--- src/rtl/vehicle_speed_ctrl_if.sv ---
// Pedal/gear/strobe inputs and speed/odometer outputs of the vehicle speed stage.
// tick_speed and tick_1sec are single-cycle strobes with no ready/back-pressure; levels are sampled on every clk edge.
interface vehicle_speed_ctrl_if;
    logic        tick_speed;
    logic        tick_1sec;
    logic        engine_on;
    logic        accel;
    logic        brake;
    logic [1:0]  gear;
    logic [7:0]  speed;
    logic        dir_rev;
    logic [1:0]  state;
    logic [13:0] odo_km;
    logic        overspeed;

    modport master (
        output tick_speed, tick_1sec, engine_on, accel, brake, gear,
        input  speed, dir_rev, state, odo_km, overspeed
    );

    modport slave (
        input  tick_speed, tick_1sec, engine_on, accel, brake, gear,
        output speed, dir_rev, state, odo_km, overspeed
    );
endinterface

--- src/rtl/vehicle_speed_ctrl.sv ---
// Vehicle dynamics: integrates pedals/gear into speed on tick_speed and
// accumulates distance into a wrapping odometer on tick_1sec.
module vehicle_speed_ctrl #(
    parameter int unsigned ACC_STEP  = 3,
    parameter int unsigned BRK_STEP  = 5,
    parameter int unsigned DRAG_STEP = 1,
    parameter int unsigned MAX_FWD   = 200,
    parameter int unsigned MAX_REV   = 20,
    parameter int unsigned WARN_SPD  = 120,
    parameter int unsigned ODO_MAX   = 9999
) (
    input logic                 clk,
    input logic                 rst,
    vehicle_speed_ctrl_if.slave bus
);

    localparam logic [1:0] ST_OFF   = 2'b00;
    localparam logic [1:0] ST_READY = 2'b01;
    localparam logic [1:0] ST_FWD   = 2'b10;
    localparam logic [1:0] ST_REV   = 2'b11;

    localparam logic [1:0] GEAR_R = 2'b01;
    localparam logic [1:0] GEAR_D = 2'b11;

    localparam logic [8:0]  ACC_W     = 9'(ACC_STEP);
    localparam logic [8:0]  BRK_W     = 9'(BRK_STEP);
    localparam logic [8:0]  DRAG_W    = 9'(DRAG_STEP);
    localparam logic [8:0]  MAX_FWD_W = 9'(MAX_FWD);
    localparam logic [8:0]  MAX_REV_W = 9'(MAX_REV);
    localparam logic [7:0]  WARN_W    = 8'(WARN_SPD);
    localparam logic [13:0] ODO_MAX_W = 14'(ODO_MAX);
    localparam logic [12:0] KM_DIST   = 13'd3600;

    logic [7:0]  speed_q, speed_d;
    logic [1:0]  state_q, state_d;
    logic        dir_rev_q, dir_rev_d;
    logic        overspeed_q, overspeed_d;
    logic [13:0] odo_q, odo_d;
    logic [11:0] dist_q, dist_d;

    logic [8:0]  spd_ext;
    logic [8:0]  spd_up;
    logic [8:0]  spd_nxt;
    logic [12:0] dist_sum;
    logic        fwd_match, rev_match;
    logic        launch_fwd, launch_rev;

    assign spd_ext  = {1'b0, speed_q};
    assign spd_up   = spd_ext + ACC_W;
    assign dist_sum = {1'b0, dist_q} + {5'd0, speed_q};

    // Reverse acceleration is only allowed up to the reverse ceiling; above it R just drags.
    assign fwd_match = bus.engine_on && bus.accel && (bus.gear == GEAR_D)
                       && ((state_q == ST_READY) || (state_q == ST_FWD));
    assign rev_match = bus.engine_on && bus.accel && (bus.gear == GEAR_R)
                       && ((state_q == ST_READY) || (state_q == ST_REV))
                       && (spd_ext <= MAX_REV_W);

    assign launch_fwd = bus.engine_on && bus.accel && !bus.brake && (bus.gear == GEAR_D);
    assign launch_rev = bus.engine_on && bus.accel && !bus.brake && (bus.gear == GEAR_R);

    always_comb begin
        spd_nxt = spd_ext;
        if (bus.tick_speed) begin
            if (bus.brake) begin
                spd_nxt = (spd_ext > BRK_W) ? (spd_ext - BRK_W) : 9'd0;
            end else if (fwd_match) begin
                spd_nxt = (spd_up > MAX_FWD_W) ? MAX_FWD_W : spd_up;
            end else if (rev_match) begin
                spd_nxt = (spd_up > MAX_REV_W) ? MAX_REV_W : spd_up;
            end else begin
                spd_nxt = (spd_ext > DRAG_W) ? (spd_ext - DRAG_W) : 9'd0;
            end
        end
        speed_d     = spd_nxt[7:0];
        overspeed_d = (speed_d > WARN_W);
    end

    // Distance uses the speed held before any same-cycle speed update.
    always_comb begin
        dist_d = dist_q;
        odo_d  = odo_q;
        if (bus.tick_1sec) begin
            if (dist_sum >= KM_DIST) begin
                dist_d = 12'(dist_sum - KM_DIST);
                odo_d  = (odo_q >= ODO_MAX_W) ? 14'd0 : odo_q + 14'd1;
            end else begin
                dist_d = dist_sum[11:0];
            end
        end
    end

    // A moving state only falls back once speed is 0 and the driver is not launching in that direction.
    always_comb begin
        state_d = state_q;
        case (state_q)
            ST_OFF: begin
                if (bus.engine_on && (speed_q == 8'd0)) state_d = ST_READY;
            end
            ST_READY: begin
                if (!bus.engine_on)   state_d = ST_OFF;
                else if (launch_fwd)  state_d = ST_FWD;
                else if (launch_rev)  state_d = ST_REV;
            end
            ST_FWD: begin
                if (speed_q == 8'd0) begin
                    if (!bus.engine_on)  state_d = ST_OFF;
                    else if (!launch_fwd) state_d = ST_READY;
                end
            end
            default: begin
                if (speed_q == 8'd0) begin
                    if (!bus.engine_on)  state_d = ST_OFF;
                    else if (!launch_rev) state_d = ST_READY;
                end
            end
        endcase
        dir_rev_d = (state_d == ST_REV);
    end

    always_ff @(posedge clk or posedge rst) begin
        if (rst) begin
            speed_q     <= 8'd0;
            state_q     <= ST_OFF;
            dir_rev_q   <= 1'b0;
            overspeed_q <= 1'b0;
            odo_q       <= 14'd0;
            dist_q      <= 12'd0;
        end else begin
            speed_q     <= speed_d;
            state_q     <= state_d;
            dir_rev_q   <= dir_rev_d;
            overspeed_q <= overspeed_d;
            odo_q       <= odo_d;
            dist_q      <= dist_d;
        end
    end

    assign bus.speed     = speed_q;
    assign bus.state     = state_q;
    assign bus.dir_rev   = dir_rev_q;
    assign bus.overspeed = overspeed_q;
    assign bus.odo_km    = odo_q;

endmodule

--- src/flat_wrapper.sv ---
// flat-port wrapper written by rule: the top's interface ports become plain ports
module vehicle_speed_ctrl_flat 
#(
    parameter int unsigned ACC_STEP  = 3,
    parameter int unsigned BRK_STEP  = 5,
    parameter int unsigned DRAG_STEP = 1,
    parameter int unsigned MAX_FWD   = 200,
    parameter int unsigned MAX_REV   = 20,
    parameter int unsigned WARN_SPD  = 120,
    parameter int unsigned ODO_MAX   = 9999
)
  (clk, rst, bus_tick_speed, bus_tick_1sec, bus_engine_on, bus_accel, bus_brake, bus_gear, bus_speed, bus_dir_rev, bus_state, bus_odo_km, bus_overspeed);
  vehicle_speed_ctrl_if bus_i ();
  input logic clk;
  input logic rst;
  input wire logic [$bits(bus_i.tick_speed)-1:0] bus_tick_speed;
  input wire logic [$bits(bus_i.tick_1sec)-1:0] bus_tick_1sec;
  input wire logic [$bits(bus_i.engine_on)-1:0] bus_engine_on;
  input wire logic [$bits(bus_i.accel)-1:0] bus_accel;
  input wire logic [$bits(bus_i.brake)-1:0] bus_brake;
  input wire logic [$bits(bus_i.gear)-1:0] bus_gear;
  output wire logic [$bits(bus_i.speed)-1:0] bus_speed;
  output wire logic [$bits(bus_i.dir_rev)-1:0] bus_dir_rev;
  output wire logic [$bits(bus_i.state)-1:0] bus_state;
  output wire logic [$bits(bus_i.odo_km)-1:0] bus_odo_km;
  output wire logic [$bits(bus_i.overspeed)-1:0] bus_overspeed;
  assign bus_i.tick_speed = bus_tick_speed;
  assign bus_i.tick_1sec = bus_tick_1sec;
  assign bus_i.engine_on = bus_engine_on;
  assign bus_i.accel = bus_accel;
  assign bus_i.brake = bus_brake;
  assign bus_i.gear = bus_gear;
  assign bus_speed = bus_i.speed;
  assign bus_dir_rev = bus_i.dir_rev;
  assign bus_state = bus_i.state;
  assign bus_odo_km = bus_i.odo_km;
  assign bus_overspeed = bus_i.overspeed;
  vehicle_speed_ctrl #(.ACC_STEP(ACC_STEP), .BRK_STEP(BRK_STEP), .DRAG_STEP(DRAG_STEP), .MAX_FWD(MAX_FWD), .MAX_REV(MAX_REV), .WARN_SPD(WARN_SPD), .ODO_MAX(ODO_MAX)) u_core (.clk(clk), .rst(rst), .bus(bus_i));
endmodule
--- config.mk ---
export PLATFORM = ihp-sg13g2
export DESIGN_NAME = vehicle_speed_ctrl_flat
export DESIGN_NICKNAME = d
export VERILOG_FILES = /design/src/rtl/vehicle_speed_ctrl_if.sv /design/src/rtl/vehicle_speed_ctrl.sv /design/src/flat_wrapper.sv
export SDC_FILE = /design/constraint.sdc
export NUM_CORES = 1
export LEC_CHECK = 0
export ABC_AREA = 1
export ABC_CLOCK_PERIOD_IN_PS = 3200
export BUFFER_PORTS_ARGS = -buffer_cell sg13g2_buf_2
export CAP_MARGIN = 10
export CELL_PAD_IN_SITES_DETAIL_PLACEMENT = 0
export CELL_PAD_IN_SITES_GLOBAL_PLACEMENT = 2
export CORE_MARGIN = 20
export CORE_UTILIZATION = 30
export CTS_CLUSTER_SIZE = 7
export DETAILED_ROUTE_END_ITERATION = 10
export HOLD_SLACK_MARGIN = 0.1
export PLACE_DENSITY = 0.81
export SLEW_MARGIN = 20
export SYNTH_ARGS = -nofsm -noshare
export SYNTH_HDL_FRONTEND = slang
export SYNTH_SLANG_ARGS = --single-unit
--- constraint.sdc ---
create_clock -name clk -period 3.2 [get_ports clk]
set_clock_uncertainty 0.1 [all_clocks]
set_input_delay 0.48 -clock clk [delete_from_list [all_inputs] [get_ports clk]]
set_output_delay 0.48 -clock clk [all_outputs]
set_load 0.02 [all_outputs]
## Word level (Yosys, flattened, before mapping)

Index checks and enable logic that the tools add are counted.

| operators by class | value |
|---|---|
| add/sub/neg operators | 6 |
| bitwise operators | 0 |
| shift-type cells | 0 |
| divide/modulo/power cells | 0 |
| reduce and logical (&&, ||, !) cells | 16 |
| $lt $le $gt $ge | 8 |
| eq/ne operators | 6 |
| multipliers | 0 |
| mux-type cells | 21 |

Operator list:

| operator | count |
|---|---|
| 8-bit 2-to-1 mux | 8 |
| 2-bit 2-to-1 mux | 10 |
| 14-bit by 1-bit adder with 14-bit output (second input constant) | 1 |
| 14-bit >= comparator (second input constant) | 1 |
| 14-bit 2-to-1 mux | 1 |
| 12-bit by 8-bit adder with 13-bit output | 1 |
| 13-bit by 12-bit >= comparator with 1-bit output (second input constant) | 1 |
| 12-bit 2-to-1 mux | 1 |
| 12-bit subtractor (second input constant) | 1 |
| 1-bit logical AND | 10 |
| 8-bit by 2-bit adder with 9-bit output (second input constant) | 1 |
| 9-bit by 5-bit greater-than comparator with 1-bit output (second input constant) | 1 |
| 9-bit by 8-bit greater-than comparator with 1-bit output (second input constant) | 1 |
| 2-bit == test (second input constant) | 4 |
| 8-bit by 1-bit greater-than comparator with 1-bit output (second input constant) | 1 |
| 8-bit by 3-bit greater-than comparator with 1-bit output (second input constant) | 1 |
| 8-bit by 7-bit greater-than comparator with 1-bit output (second input constant) | 1 |
| 8-bit by 5-bit <= comparator with 1-bit output (second input constant) | 1 |
| 8-bit zero test | 1 |
| 8-bit by 1-bit subtractor with 8-bit output (second input constant) | 1 |
| 8-bit by 3-bit subtractor with 8-bit output (second input constant) | 1 |
| 2-bit one-hot mux with 3 select lines | 1 |
| 2-bit by 1-bit == test with 1-bit output (second input constant) | 2 |
| 2-bit zero test | 1 |
| other kinds (3) | 4 |

| word-level totals | value |
|---|---|
| ROM bits | 0 |
| bits of input ports | 9 |
| bits in latches | 0 |
| word-level logic and storage cells | 63 |
| bits in registers | 38 |
| memories | 0 |
| memory bits (writable) | 0 |

## Logic depth before layout (Yosys ltp)

Gate-level depths: netlist of the first run.

| logic depth | value |
|---|---|
| word-level depth | 9 |
| mapped depth | 20 |
| depth with buffers taken out | 20 |

## Worst setup path after synthesis of the first run

No wires, ideal clock.

| timing path | value |
|---|---|
| path kind | register to register |
| start point | reg u_core.speed_q[0], in the netlist u_core.bus.speed[0] |
| end point | reg u_core.odo_q[1], in the netlist u_core.bus.odo_km[1] |
| cell stages (with the launch flop) | 21 |
| arrival | 1.592 ns |
| setup slack | 1.389 ns |
| library setup time | 0.119 ns |
| path buffers | 1 |
| cell sequence | dfrbpq_1 > nand2_2 > o21ai_1 > nand2_1 > nand2_2 > nand2_2 > nand2_2 > nand3_1 > nand2_1 > nand2_2 > nand2_2 > nand3_1 > nand2_1 > nand2_1 > nor2_2 > nand2_2 > nand2_2 > nand2_2 > buf_4 > a21oi_2 > nor2_1 |

| between the ends | value |
|---|---|
| longest elaborated chain between the ends | 3 |

Ends and longest elaborated chain:

| item | line | text |
|---|---|---|
| start: declaration | vehicle_speed_ctrl.sv:34 | `logic [7:0] speed_q, speed_d;` |
| start signal: assignment | vehicle_speed_ctrl.sv:130 | `speed_q <= speed_d;` |
| 12-bit by 8-bit adder with 13-bit output | vehicle_speed_ctrl.sv:50 | `assign dist_sum = {1'b0, dist_q} + {5'd0, speed_q};` |
| 13-bit by 12-bit >= comparator with 1-bit output | vehicle_speed_ctrl.sv:84 | `if (dist_sum >= KM_DIST) begin` |
| 2-bit AND reduction (no source line) | - |  |
| end signal: assignment | vehicle_speed_ctrl.sv:134 | `odo_q <= odo_d;` |
| end: declaration | vehicle_speed_ctrl.sv:38 | `logic [13:0] odo_q, odo_d;` |

No other way between the ends.
A chain may end at the register's enable or synchronous reset.

## Final worst setup path of the first run

| timing path | value |
|---|---|
| start point | reg u_core.speed_q[0], in the netlist u_core.bus.speed[0] |
| end point | reg u_core.odo_q[0], in the netlist u_core.bus.odo_km[0] |

The elaborated chain is that of the path after synthesis.

==> results of run 1 <==
[how the worst max path moves through the flow]
stage               slack [ns]                   end
finish                    1.08  u_core.bus.odo_km[0]
global route              0.81  u_core.bus.odo_km[5]
CTS                       1.04  u_core.bus.odo_km[2]
detailed placement        0.98  u_core.bus.overspeed
global placement          0.93  u_core.bus.overspeed
floorplan                 1.39  u_core.bus.odo_km[1]
[power by group]
group | total (uW) | internal (uW) | switching, uW
Sequential | 920 | 831 | 89.2
Clock | 216 | 105 | 110
Combinational | 782 | 303 | 479
Total | 1920 | 1240 | 678
[registers in the layout, indices dropped and copies added (netlist names)]
register / flops
u_core.bus.odo_km: 14
u_core.bus.overspeed: 1
u_core.dist_q: 12
u_core.bus.dir_rev: 1
u_core.bus.state: 2
u_core.bus.speed: 8
[final cells by class]
class	count	area [um2]	share of cell area
inverter	56	304.8	0.05708
sequential	38	1862	0.3486
multi-input combinational	287	2607	0.4883
clock buffer	9	130.6	0.02446
timing repair buffer	50	424.6	0.07951
clock inverter	2	10.89	0.002039
[cells in the mapped netlist (all sizes together)]
master and count:
nand2 83, inv 56, nor2 51, a21oi 38
dfrbpq 38, o21ai 25, nand3 22, nand2b 11
xnor2 11, buf 8, a22oi 7, nand4 7
xor2 7, nor2b 6, and2 5, nand3b 4
nor3 4, a21o 3, a221oi 1, and3 1
or2 1
[layer usage]
layer / global-route usage / share of wire
Metal4: 0 / 0.015
Metal5: 0 / 0
Metal3: 0.08071 / 0.47
Metal2: 0.1108 / 0.52
[critical path: cells and delay by family, from the launching register on]
family,cells,cell delay (ns)
and+or+nand+nor,13,1.00
buffers and inverters,3,0.41
AOI/OAI and AO/OA,2,0.25
DFF,1,0.24
[metrics by stage]
step	std cells	hold slack, ns	cell area, um2	utilization
floorplan	389	0.1699	4848	-
global placement	431	0.1835	5198	0.3391
detailed placement	431	0.1822	5198	0.3391
CTS	442	0.1978	5340	0.3484
global route	442	0.2185	5340	0.3484
finish	442	0.1961	5340	0.3484
[cells in the final DEF, fill, tap and decap left out, types with 5 or more instances in the layout]
cell type,count
a21oi_2,5
a21oi_1,33
buf_2,34
nand2_1,72
inv_1,58
nand3_1,22
buf_4,9
nand4_1,7
xor2_1,7
nand2_2,11
nor2_2,6
o21ai_1,25
nor2_1,45
buf_1,16
nor2b_1,6
a22oi_1,7
xnor2_1,11
and2_1,5
nand2b_1,11
dfrbpq_1,38
[cells by family after synthesis]
logic type                count (synthesis)  share of synthesized area
buffers and inverters                    64                    0.07822
and+or+nand+nor                         195                     0.3339
AOI/OAI and AO/OA                        74                     0.1500
xor gates and xnor gates                 18                    0.05390
DFF                                      38                     0.3840
==> metrics.md, run 1 <==
| Metric | Value |
|---|---|
| Post-CTS repair timing setup buffer count | 0 |
| Worst Setup Start Kind | flip-flop |
| Worst Setup Slack, final | 1.078 ns |
| Total via count in the routed design | between 2000 and 2500 |
| Worst reg2reg endpoint | u_core.bus.odo_km[0] |
| Most area-consuming cells after synthesis | dfrbpq_1, nand2_1, nor2_1 |
| Worst Hold Depth | 2 |
| Maximum buffer depth of the clock tree | 2 |
| Critical-path maximum fanout | 6 |
| Metal2 wire length | just under 5000 um |
| Netlist Area Pre-Place | between 0.004 and 0.005 mm2 |
| Mean instance size in the synthesized netlist | approximately 12 um2 |
| Tot Pwr | ~1900 uW |
| Via count of the first global-routing pass | approximately 2600 |
| Final-report max-slew violation count | 0 |
| RSZ-0062 raised after global routing | false |
| Final Critical Period | approximately 2.1 ns |
| Maximum vdd drop | between 0.005 and 0.006 V |
| Synthesized netlist cell count | ~400 |
| Max-Cap Viols | 0 |
| Reg-to-reg slack, setup | around 1.1 ns |
| Sum of Metal4 wire segment lengths after detailed routing | roughly 140 um |
| Slew HR | 0.8404 |
| Detail-routed via count per cell | ~5.6 |
| Die X-Extent | ~170 um |
| Number of warnings issued by yosys | 1 |
| Endpoint, Worst Hold | u_core.bus.odo_km[1] |
| Total of flip-flops plus latches after synthesis | 38 |
| Post-synth net total | 398 |
| Hold Path Origin | u_core.bus.odo_km[1] |
| Type of element capturing the critical path | flip-flop |
| Reg-to-Reg Start | u_core.bus.speed[0] |
| Total clock sinks | 38 |
| Tightest Pin Transition | roughly 0.4 ns |
| Static leakage power | between 0.6 and 0.7 uW |
| H-tree levels | 3 |
| Post-route setup TNS | 0 ns |
| Critical path launch point | u_core.bus.speed[0] |
| Part of the Yosys area used for sequential elements | 0.3840 |
| Critical-path cell list | nand2_2, o21ai_1, nand2_1, nand2_2, nand2_2, nand2_2, nand3_1, nand2_1, nand2_2, nand2_2, nand4_1, inv_1, nand2_2, nand2_2, nand2_2, buf_1, buf_1, o21ai_1 |
| Kind of critical path | reg2reg |
| Pin count of the biggest net entering global routing | 9 |
| Fill cell instance count of the final layout | between 1000 and 1500 |
| Top cell by count, worst path | nand2_2 |
| Number of buffers added on ports | 34 |
| Number of failing hold endpoints at the final stage | 0 |
| Setup slack at placement | about 0.98 ns |
| Cell with the largest stage delay on the worst path | dfrbpq_1 |
| Fmax achieved | around 470 MHz |
| R2R depth | 18 |
| Leading area contributor after synthesis | dfrbpq_1 |
| Post-DP HPWL | approximately 7500 um |
| Number of violations reported at the end of detailed-routing iteration 0 | 88 |
| Pins over their fanout limit | 0 |
| Clock slew at reported path FFs | about 0.04 ns |
| Stage delay of the slowest cell on the critical path | approximately 0.24 ns |
| First-pass iteration count of the detailed router | 4 |
| Later-pin clock latency in the skew report | 0.22 ns |
| Top-Level Pins | 35 |
| Crit share post-route | 0.6632 |
| Routed WL per cell | approximately 21 um |
| Die Footprint | 0.02793 mm2 |
| Residual DRC count | 0 |
| Final setup violation count | 0 |
| Share of layout cells above drive strength 1 | 0.1471 |
| # hold bufs at CTS | 0 |
| Power density over the cells | between 300 and 400 mW/mm2 |
| Wire length of the first global-routing pass | approximately 15000 um |
| Total wire length | ~9400 um |
| WL Metal3 | ~4400 um |
| Final global-route overflow total | 0 |
| Number of antenna cells inserted | 0 |
| Core region area | 0.01533 mm2 |
| Critical Path AT | around 2.1 ns |
| Yosys top cell area share | 0.3840 |
| Height of the die | between 150 and 200 um |
| Status | complete, no violations |
| Global placement routability congestion | 0.4782 |
| Tapcell count | 0 |
| Remaining antenna violation count after routing | 0 |
| Standard-cell rows | 32 |
| Total GRT Usage | 0.04706 |
| Post-cts repair resize count | 0 |
| Number of nets in the layout | between 400 and 500 |
| Area overhead of the layout relative to synthesis | 10.14% |
| Endpoint required time on the critical path | 3.19 ns |
| Root Buffer | buf_4 |
| Starting Density | 0.3163 |
| Antenna violations before repair | 0 |
| Clock buffers created by TritonCTS | 9 |
| HP Class | reg2reg |
| CTS tree | built |
| Yosys cell types | 26 |
(Power assumes the default switching activity.)
==> run 2, diff against run 1 <==
--- a/config.mk
+++ b/config.mk
@@ -5,8 +5,8 @@
 export SDC_FILE = /design/constraint.sdc
 export NUM_CORES = 1
 export LEC_CHECK = 0
-export ABC_AREA = 1
-export ABC_CLOCK_PERIOD_IN_PS = 3200
+export ABC_AREA = 0
+export ABC_CLOCK_PERIOD_IN_PS = 2160
 export BUFFER_PORTS_ARGS = -buffer_cell sg13g2_buf_2
 export CAP_MARGIN = 10
 export CELL_PAD_IN_SITES_DETAIL_PLACEMENT = 0
@@ -16,7 +16,7 @@
 export CTS_CLUSTER_SIZE = 7
 export DETAILED_ROUTE_END_ITERATION = 10
 export HOLD_SLACK_MARGIN = 0.1
-export PLACE_DENSITY = 0.81
+export PLACE_DENSITY = 0.8
 export SLEW_MARGIN = 20
 export SYNTH_ARGS = -nofsm -noshare
 export SYNTH_HDL_FRONTEND = slang
==> constraint.sdc (replaced) <==
create_clock -name clk -period 2.16 [get_ports clk]
set_clock_uncertainty 0.1 [all_clocks]
set_input_delay 0.324 -clock clk [delete_from_list [all_inputs] [get_ports clk]]
set_output_delay 0.324 -clock clk [all_outputs]
set_load 0.02 [all_outputs]
==> run 2 against run 1 <==
Effect of this change: sequential share of layout area shrank 4.6 points; first-iteration DRC count grew 94%; non-clock buffer count grew 61; register-to-register slack lost 1.1 ns; via count increased by 25%; setup slack got worse by 1.1 ns; utilization grew 1.4 points; critical path type unchanged; combinational power increased to 2.5 times the previous value; global-route usage increased by 0.39 points; critical path depth down 1; critical endpoint is now u_core.dist_q[10]; highest routed layer unchanged; flip-flop and latch count stayed put.
==> metrics.md, run 2 <==
| Metric | Value |
|---|---|
| Status | complete, no violations |
| Setup slack at placement | approximately 0.022 ns |
| Metal4 Track Usage GR | 0 |
| Post-DP HPWL | approximately 9000 um |
| Detail-routed via count per cell | ~6.2 |
| Share of layout cells above drive strength 1 | 0.1511 |
| Tapcell count | 0 |
| Kind of critical path | reg2reg |
| Yosys top cell area share | 0.3484 |
| RSZ-0062 raised after global routing | true |
| Global placement routability congestion | around 0.5 |
| Cell area after layout | around 0.0062 mm2 |
| Tightest Pin Transition | slightly below 0.3 ns |
| Clock buffers created by TritonCTS | 9 |
| Number of flip-flops under the largest register name | 14 |
| Wire length of the first global-routing pass | between 15000 and 20000 um |
| Root Buffer | buf_4 |
| Power density over the cells | a little over 600 mW/mm2 |
| Share of the core filled with cells in the final layout | 0.3627 |
| Primary flip-flop cell chosen by synthesis mapping | dfrbpq_1 |
| Netlist Area Pre-Place | between 0.005 and 0.006 mm2 |
| Final setup violation count | 0 |
| Die X-Extent | 173.5 um |
| Count of placed standard cells in the final layout, fillers left out | 503 |
| Max-Cap Viols | 0 |
| Total wire length | approximately 12000 um |
| Total via count in the routed design | between 3000 and 4000 |
| Number of antenna cells inserted | 0 |
| Peak-usage layer in the global routing report | Metal2 |
| CTS tree | built |
| Compound-gate portion of the synthesized area | 0.2013 |
| Antenna violations before repair | 0 |
| Total clock sinks | 38 |
| Crit share post-route | 0.9918 |
| Standard-cell rows | 34 |
| Fmax achieved | 466.8 MHz |
| # hold bufs at CTS | 0 |
| Final-report max-slew violation count | 0 |
| Critical-path maximum fanout | 3 |
| Most frequent cells in the layout | buf_1, o21ai_1, nand2_1, buf_2 |
| Cell area after placement | roughly 0.0058 mm2 |
| Static leakage power | between 0.6 and 0.7 uW |
| Area overhead of the layout relative to synthesis | 15.99% |
| Yosys cell types | 31 |
| Most instantiated library cell after synthesis | o21ai_1 |
| Final Critical Period | around 2.1 ns |
| Core region area | ~0.017 mm2 |
| Total GRT Usage | 0.05094 |
| Worst Setup Start Kind | flip-flop |
| Global-route track usage on Metal2 | 0.1306 |
| Die Footprint | between 0.03 and 0.04 mm2 |
| Remaining antenna violation count after routing | 0 |
| Later-pin clock latency in the skew report | ~0.22 ns |
| First-pass iteration count of the detailed router | 4 |
| H-tree levels | 3 |
| Combinational family with the most area after synthesis | simple AND/OR/NAND/NOR gates |
| Worst Setup Slack, final | ~0.018 ns |
| Number of warnings issued by yosys | 1 |
| Mean instance size in the synthesized netlist | between 10 and 15 um2 |
| Clock slew at reported path FFs | roughly 0.040 ns |
| Critical Path AT | around 2.1 ns |
| Final global-route overflow total | 0 |
| Routed WL per cell | ~23 um |
| Tot Pwr | 3775 uW |
| Synthesized netlist cell count | between 400 and 500 |
| Post-synth top cells | o21ai_1, nand2_1, dfrbpq_1 |
| Number of nets in the layout | 512 |
| Endpoint required time on the critical path | roughly 2.2 ns |
| Total placed cells including tap cells | 468 |
| Pin count of the biggest net entering global routing | 9 |
| Total of flip-flops plus latches after synthesis | 38 |
| Residual DRC count | 0 |
| Via count of the first global-routing pass | roughly 3000 |
| Pins over their fanout limit | 0 |
| Number of buffers added on ports | 34 |
| Metal3 track utilization from global routing | 0.07916 |
| Leading area contributor after synthesis | dfrbpq_1 |
| Top-Level Pins | 35 |
| Simple-gate share of the synthesized area | 0.3070 |
| Height of the die | between 150 and 200 um |
| Number of failing hold endpoints at the final stage | 0 |
| Part of the Yosys area used for sequential elements | 0.3484 |
| XOR/XNOR Fraction of Synth Area | 0.05705 |
| Starting Density | 0.3127 |
| HP Class | in2reg |
| Number of violations reported at the end of detailed-routing iteration 0 | roughly 170 |
| Fill cell instance count of the final layout | approximately 1200 |
| Maximum vdd drop | 0.006010 V |
| Multiplexer fraction of the synthesized cell area | 0.01358 |
| Type of element capturing the critical path | flip-flop |
| Leading cell type in the layout, fill and taps excluded | buf_1 |
| Slew HR | 0.8845 |
| Post-synth net total | between 400 and 500 |
| Most area-consuming cells after synthesis | dfrbpq_1, o21ai_1, nand2_1 |
| Maximum buffer depth of the clock tree | 2 |
[run 2: repair_timing]
item | 4_1_cts | 5_1_grt
setup endpoints to repair | 0 | 16
resized for setup | 0 | 27
setup buffers | 0 | 24
[run 2: critical path, stage by stage, from the launching register on]
cell and delay (ns):
dfrbpq_2 0.20, a22oi_1 0.09, or3_1 0.15, a21o_1 0.12, a221oi_1 0.19, buf_2 0.14
xnor2_1 0.10, o21ai_1 0.10, buf_1 0.10, buf_1 0.07, buf_1 0.06, buf_1 0.06
buf_1 0.06, buf_1 0.08, o21ai_1 0.15, a21oi_1 0.10, and3_1 0.09, a21oi_1 0.05
[run 2: cells by family (layout without fill, tap and decap cells)]
logic type | count (synthesis) | in the layout
AO/OA/AOI/OAI | 110 | 110
XOR/XNOR | 21 | 21
buffers and inverters | 55 | 144
flip-flops | 38 | 38
multiplexers | 4 | 4
AND/OR/NAND/NOR | 186 | 186
[run 2: layout make-up]
cell class | instances | area, um2 | share of cell area
Clock buffer | 9 | 130.6 | 0.02108
Clock inverter | 2 | 10.89 | 0.001756
Inverter | 22 | 119.8 | 0.01932
Multi-Input combinational cell | 321 | 3144 | 0.5073
Sequential cell | 38 | 1874 | 0.3024
Timing Repair Buffer | 111 | 918.1 | 0.1481
[run 2: final timing paths]
check                                       from                    end  slack (ns)  cells after the start
setup / recovery                u_core.dist_q[0]      u_core.dist_q[10]        0.02                     17
hold / removal                    bus_tick_speed    u_core.bus.speed[0]        0.19                      2
setup reg to reg                u_core.dist_q[0]      u_core.dist_q[10]        0.02                     17
hold reg to reg            u_core.bus.odo_km[13]  u_core.bus.odo_km[13]        0.20                      2
max in group asynchronous                    rst       u_core.dist_q[3]        1.12                      4
min in group asynchronous                    rst   u_core.bus.odo_km[1]        0.29                      2
[run 2: routing by layer]
layer / wire, um / part of all wire
Metal4: 233 / 0.020
Metal2: 6368 / 0.55
Metal3: 4969 / 0.43
Metal5: 0 / 0
[run 2: power breakdown]
group	internal, uW	switching, uW	total [uW]
logic	843	1150	1990
registers	1290	174	1470
clock network	155	164	320
[run 2: stage by stage]
step,setup TNS [ns],hold slack [ns]
global route,-1.641,0.1760
floorplan,0,0.1715
finish,0,0.1858
global placement,0,0.1875
CTS,0,0.1695
detailed placement,0,0.1926
==> run 3, diff against run 2 <==
--- a/config.mk
+++ b/config.mk
@@ -16,7 +16,7 @@
 export CTS_CLUSTER_SIZE = 7
 export DETAILED_ROUTE_END_ITERATION = 10
 export HOLD_SLACK_MARGIN = 0.1
-export PLACE_DENSITY = 0.8
+export PLACE_DENSITY = 0.72
 export SLEW_MARGIN = 20
 export SYNTH_ARGS = -nofsm -noshare
 export SYNTH_HDL_FRONTEND = slang
==> run 3 against run 2 <==
Effect of this change: largest cell class unchanged; cell count fell by 2.0%; sequential share of layout area rose by 0.41 points; power shrank 0.57%; utilization fell by 0.52 points; first-iteration DRC count decreased by 4.7%; hold slack improved by 0.0069 ns; via count down 0.71%; setup slack improved by 0.081 ns; global-route usage is 0.12 points higher; fmax rose by 3.9%; count of clock-buffer cells in the layout unchanged; sequential power barely moved.
==> metrics.md, run 3 (synthesis gave the netlist of run 2 again) <==
| Metric | Value |
|---|---|
| Residual DRC count | 0 |
| Top-Level Pins | 35 |
| Root Buffer | buf_4 |
| Kind of critical path | reg2reg |
| Total via count in the routed design | slightly above 3000 |
| Reg-to-reg slack, setup | between 0.09 and 0.1 ns |
| Hold Path Origin | bus_tick_speed |
| Most frequent cells in the layout | buf_1, o21ai_1, nand2_1, buf_2 |
| Fill cell instance count of the final layout | between 1000 and 1500 |
| Number of failing hold endpoints at the final stage | 0 |
| Number of flip-flops under the largest register name | 14 |
| Sum of Metal4 wire segment lengths after detailed routing | just over 200 um |
| Routed WL per cell | approximately 24 um |
| # hold bufs at CTS | 0 |
| Later-pin clock latency in the skew report | about 0.23 ns |
| Total clock sinks | 38 |
| Share of layout cells above drive strength 1 | 0.1400 |
| Static leakage power | 0.7000 uW |
| Number of antenna cells inserted | 0 |
| Final-report max-slew violation count | 0 |
| Critical-path maximum fanout | 7 |
| Final setup violation count | 0 |
| HP Class | in2reg |
| Final global-route overflow total | 0 |
| Standard-cell rows | 34 |
| Fmax achieved | a little under 500 MHz |
| Pins over their fanout limit | 0 |
| Detail-routed via count per cell | about 6.3 |
| Area overhead of the layout relative to synthesis | 14.33% |
| Critical Path AT | slightly above 2 ns |
| Global placement routability congestion | between 0.5 and 0.6 |
| Total GRT Usage | 0.05214 |
| Starting Density | 0.3127 |
| Final Critical Period | slightly above 2 ns |
| H-tree levels | 3 |
| Worst Hold Depth | 2 |
| Leading cell type in the layout, fill and taps excluded | buf_1 |
| Max-Cap Viols | 0 |
| First-pass iteration count of the detailed router | 4 |
| CTS tree | built |
| Die X-Extent | ~170 um |
| Core region area | approximately 0.017 mm2 |
| Endpoint required time on the critical path | approximately 2.2 ns |
| Metal2 wire length | 6199 um |
| Maximum vdd drop | 0.005351 V |
| Die Footprint | ~0.03 mm2 |
| Total wire length | approximately 12000 um |
| RSZ-0062 raised after global routing | true |
| Post-DP HPWL | around 9000 um |
| Share of the core filled with cells in the final layout | 0.3575 |
| Height of the die | roughly 170 um |
| Type of element capturing the critical path | flip-flop |
| Final worst hold slack | about 0.19 ns |
| Tightest Pin Transition | about 0.28 ns |
| Remaining antenna violation count after routing | 0 |
| Worst reg2reg endpoint | u_core.dist_q[5] |
| Maximum buffer depth of the clock tree | 2 |
| Clock buffers created by TritonCTS | 9 |
| Tapcell count | 0 |
| Worst Setup Start Kind | flip-flop |
| Pin count of the biggest net entering global routing | 9 |
| Endpoint, Worst Hold | u_core.bus.speed[0] |
| R2R depth | 12 |
| Wire length of the first global-routing pass | about 19000 um |
| Power density over the cells | ~610 mW/mm2 |
| Status | complete, no violations |
| Clock slew at reported path FFs | about 0.04 ns |
| Number of buffers added on ports | 34 |
| Crit share post-route | 0.9542 |
| Top layer reached by signal wires | Metal5 |
| Slew HR | 0.8877 |
| Reg-to-Reg Start | u_core.dist_q[4] |
| Via count of the first global-routing pass | approximately 3100 |
| WL Metal3 | approximately 5200 um |
| Number of violations reported at the end of detailed-routing iteration 0 | 163 |
| Number of nets in the layout | roughly 500 |
| Antenna violations before repair | 0 |
run 3: cell count changes in the layout (fill, tap and decap cells not counted), moves of 2 or more:
cell     before  now
nand2_2       9    1
a21oi_2       0    2
a21oi_1      29   27
nand2_1      44   52
buf_1        68   58
run 3: area by class of cell:
type | count | area [um2] | share of cell area
clock buffers | 9 | 130.6 | 0.02138
flip-flops and latches | 38 | 1872 | 0.3065
clock inverters | 2 | 10.89 | 0.001782
repair buffers | 101 | 854.6 | 0.1399
inverters | 22 | 119.8 | 0.01960
multi-input cells | 321 | 3121 | 0.5108
run 3: per-layer routing:
layer   track usage  vias up
Metal1            -     1616
Metal2       0.1252     1425
Metal3      0.08747       45
Metal4            0        2
Metal5            0        -
run 3: power breakdown:
| part | total (uW) | internal, uW | switching, uW |
|---|---|---|---|
| combinational | 1960 | 834 | 1130 |
| sequential | 1470 | 1290 | 177 |
| clock | 324 | 156 | 168 |
run 3: how the worst max path moves through the flow:
stage / cells after the start / from / endpoint
2_1_floorplan: 16 / u_core.bus.speed[1] / u_core.bus.odo_km[1]
3_3_place_gp: 12 / u_core.dist_q[1] / u_core.bus.odo_km[12]
3_5_place_dp: 12 / u_core.dist_q[1] / u_core.bus.odo_km[12]
4_1_cts: 13 / u_core.dist_q[1] / u_core.bus.odo_km[12]
5_1_grt: 13 / u_core.dist_q[1] / u_core.dist_q[5]
6_report: 12 / u_core.dist_q[4] / u_core.dist_q[5]
run 3: repair_timing:
item | in CTS | in global routing
setup endpoints to repair | 12 | 17
setup buffers | 1 | 11
resized for setup | 0 | 17
pin swaps | 2 | 8
run 3: per-stage QoR:
stage,setup TNS [ns],area (um2),std cells,setup slack [ns],power [uW]
after floorplan,0,5343,414,0.003092,2819
after global placement,0,5804,470,0.005199,3333
after detailed placement,-0.2762,5804,470,-0.05594,3327
after CTS,0,5955,482,0.0008653,3668
after global routing,-0.1689,6109,493,-0.06485,4045
final,0,6109,493,0.09903,3754
run 3: worst max-delay path, stage by stage, from the launching register on:
cell      delay, ns
dfrbpq_1       0.27
or2_1          0.15
o21ai_1        0.07
nor4_1         0.20
nand3_1        0.14
nor4_2         0.16
o21ai_1        0.12
o21ai_1        0.07
buf_2          0.11
a21o_1         0.11
nand4_1        0.14
nor4_2         0.17
xnor2_1        0.11
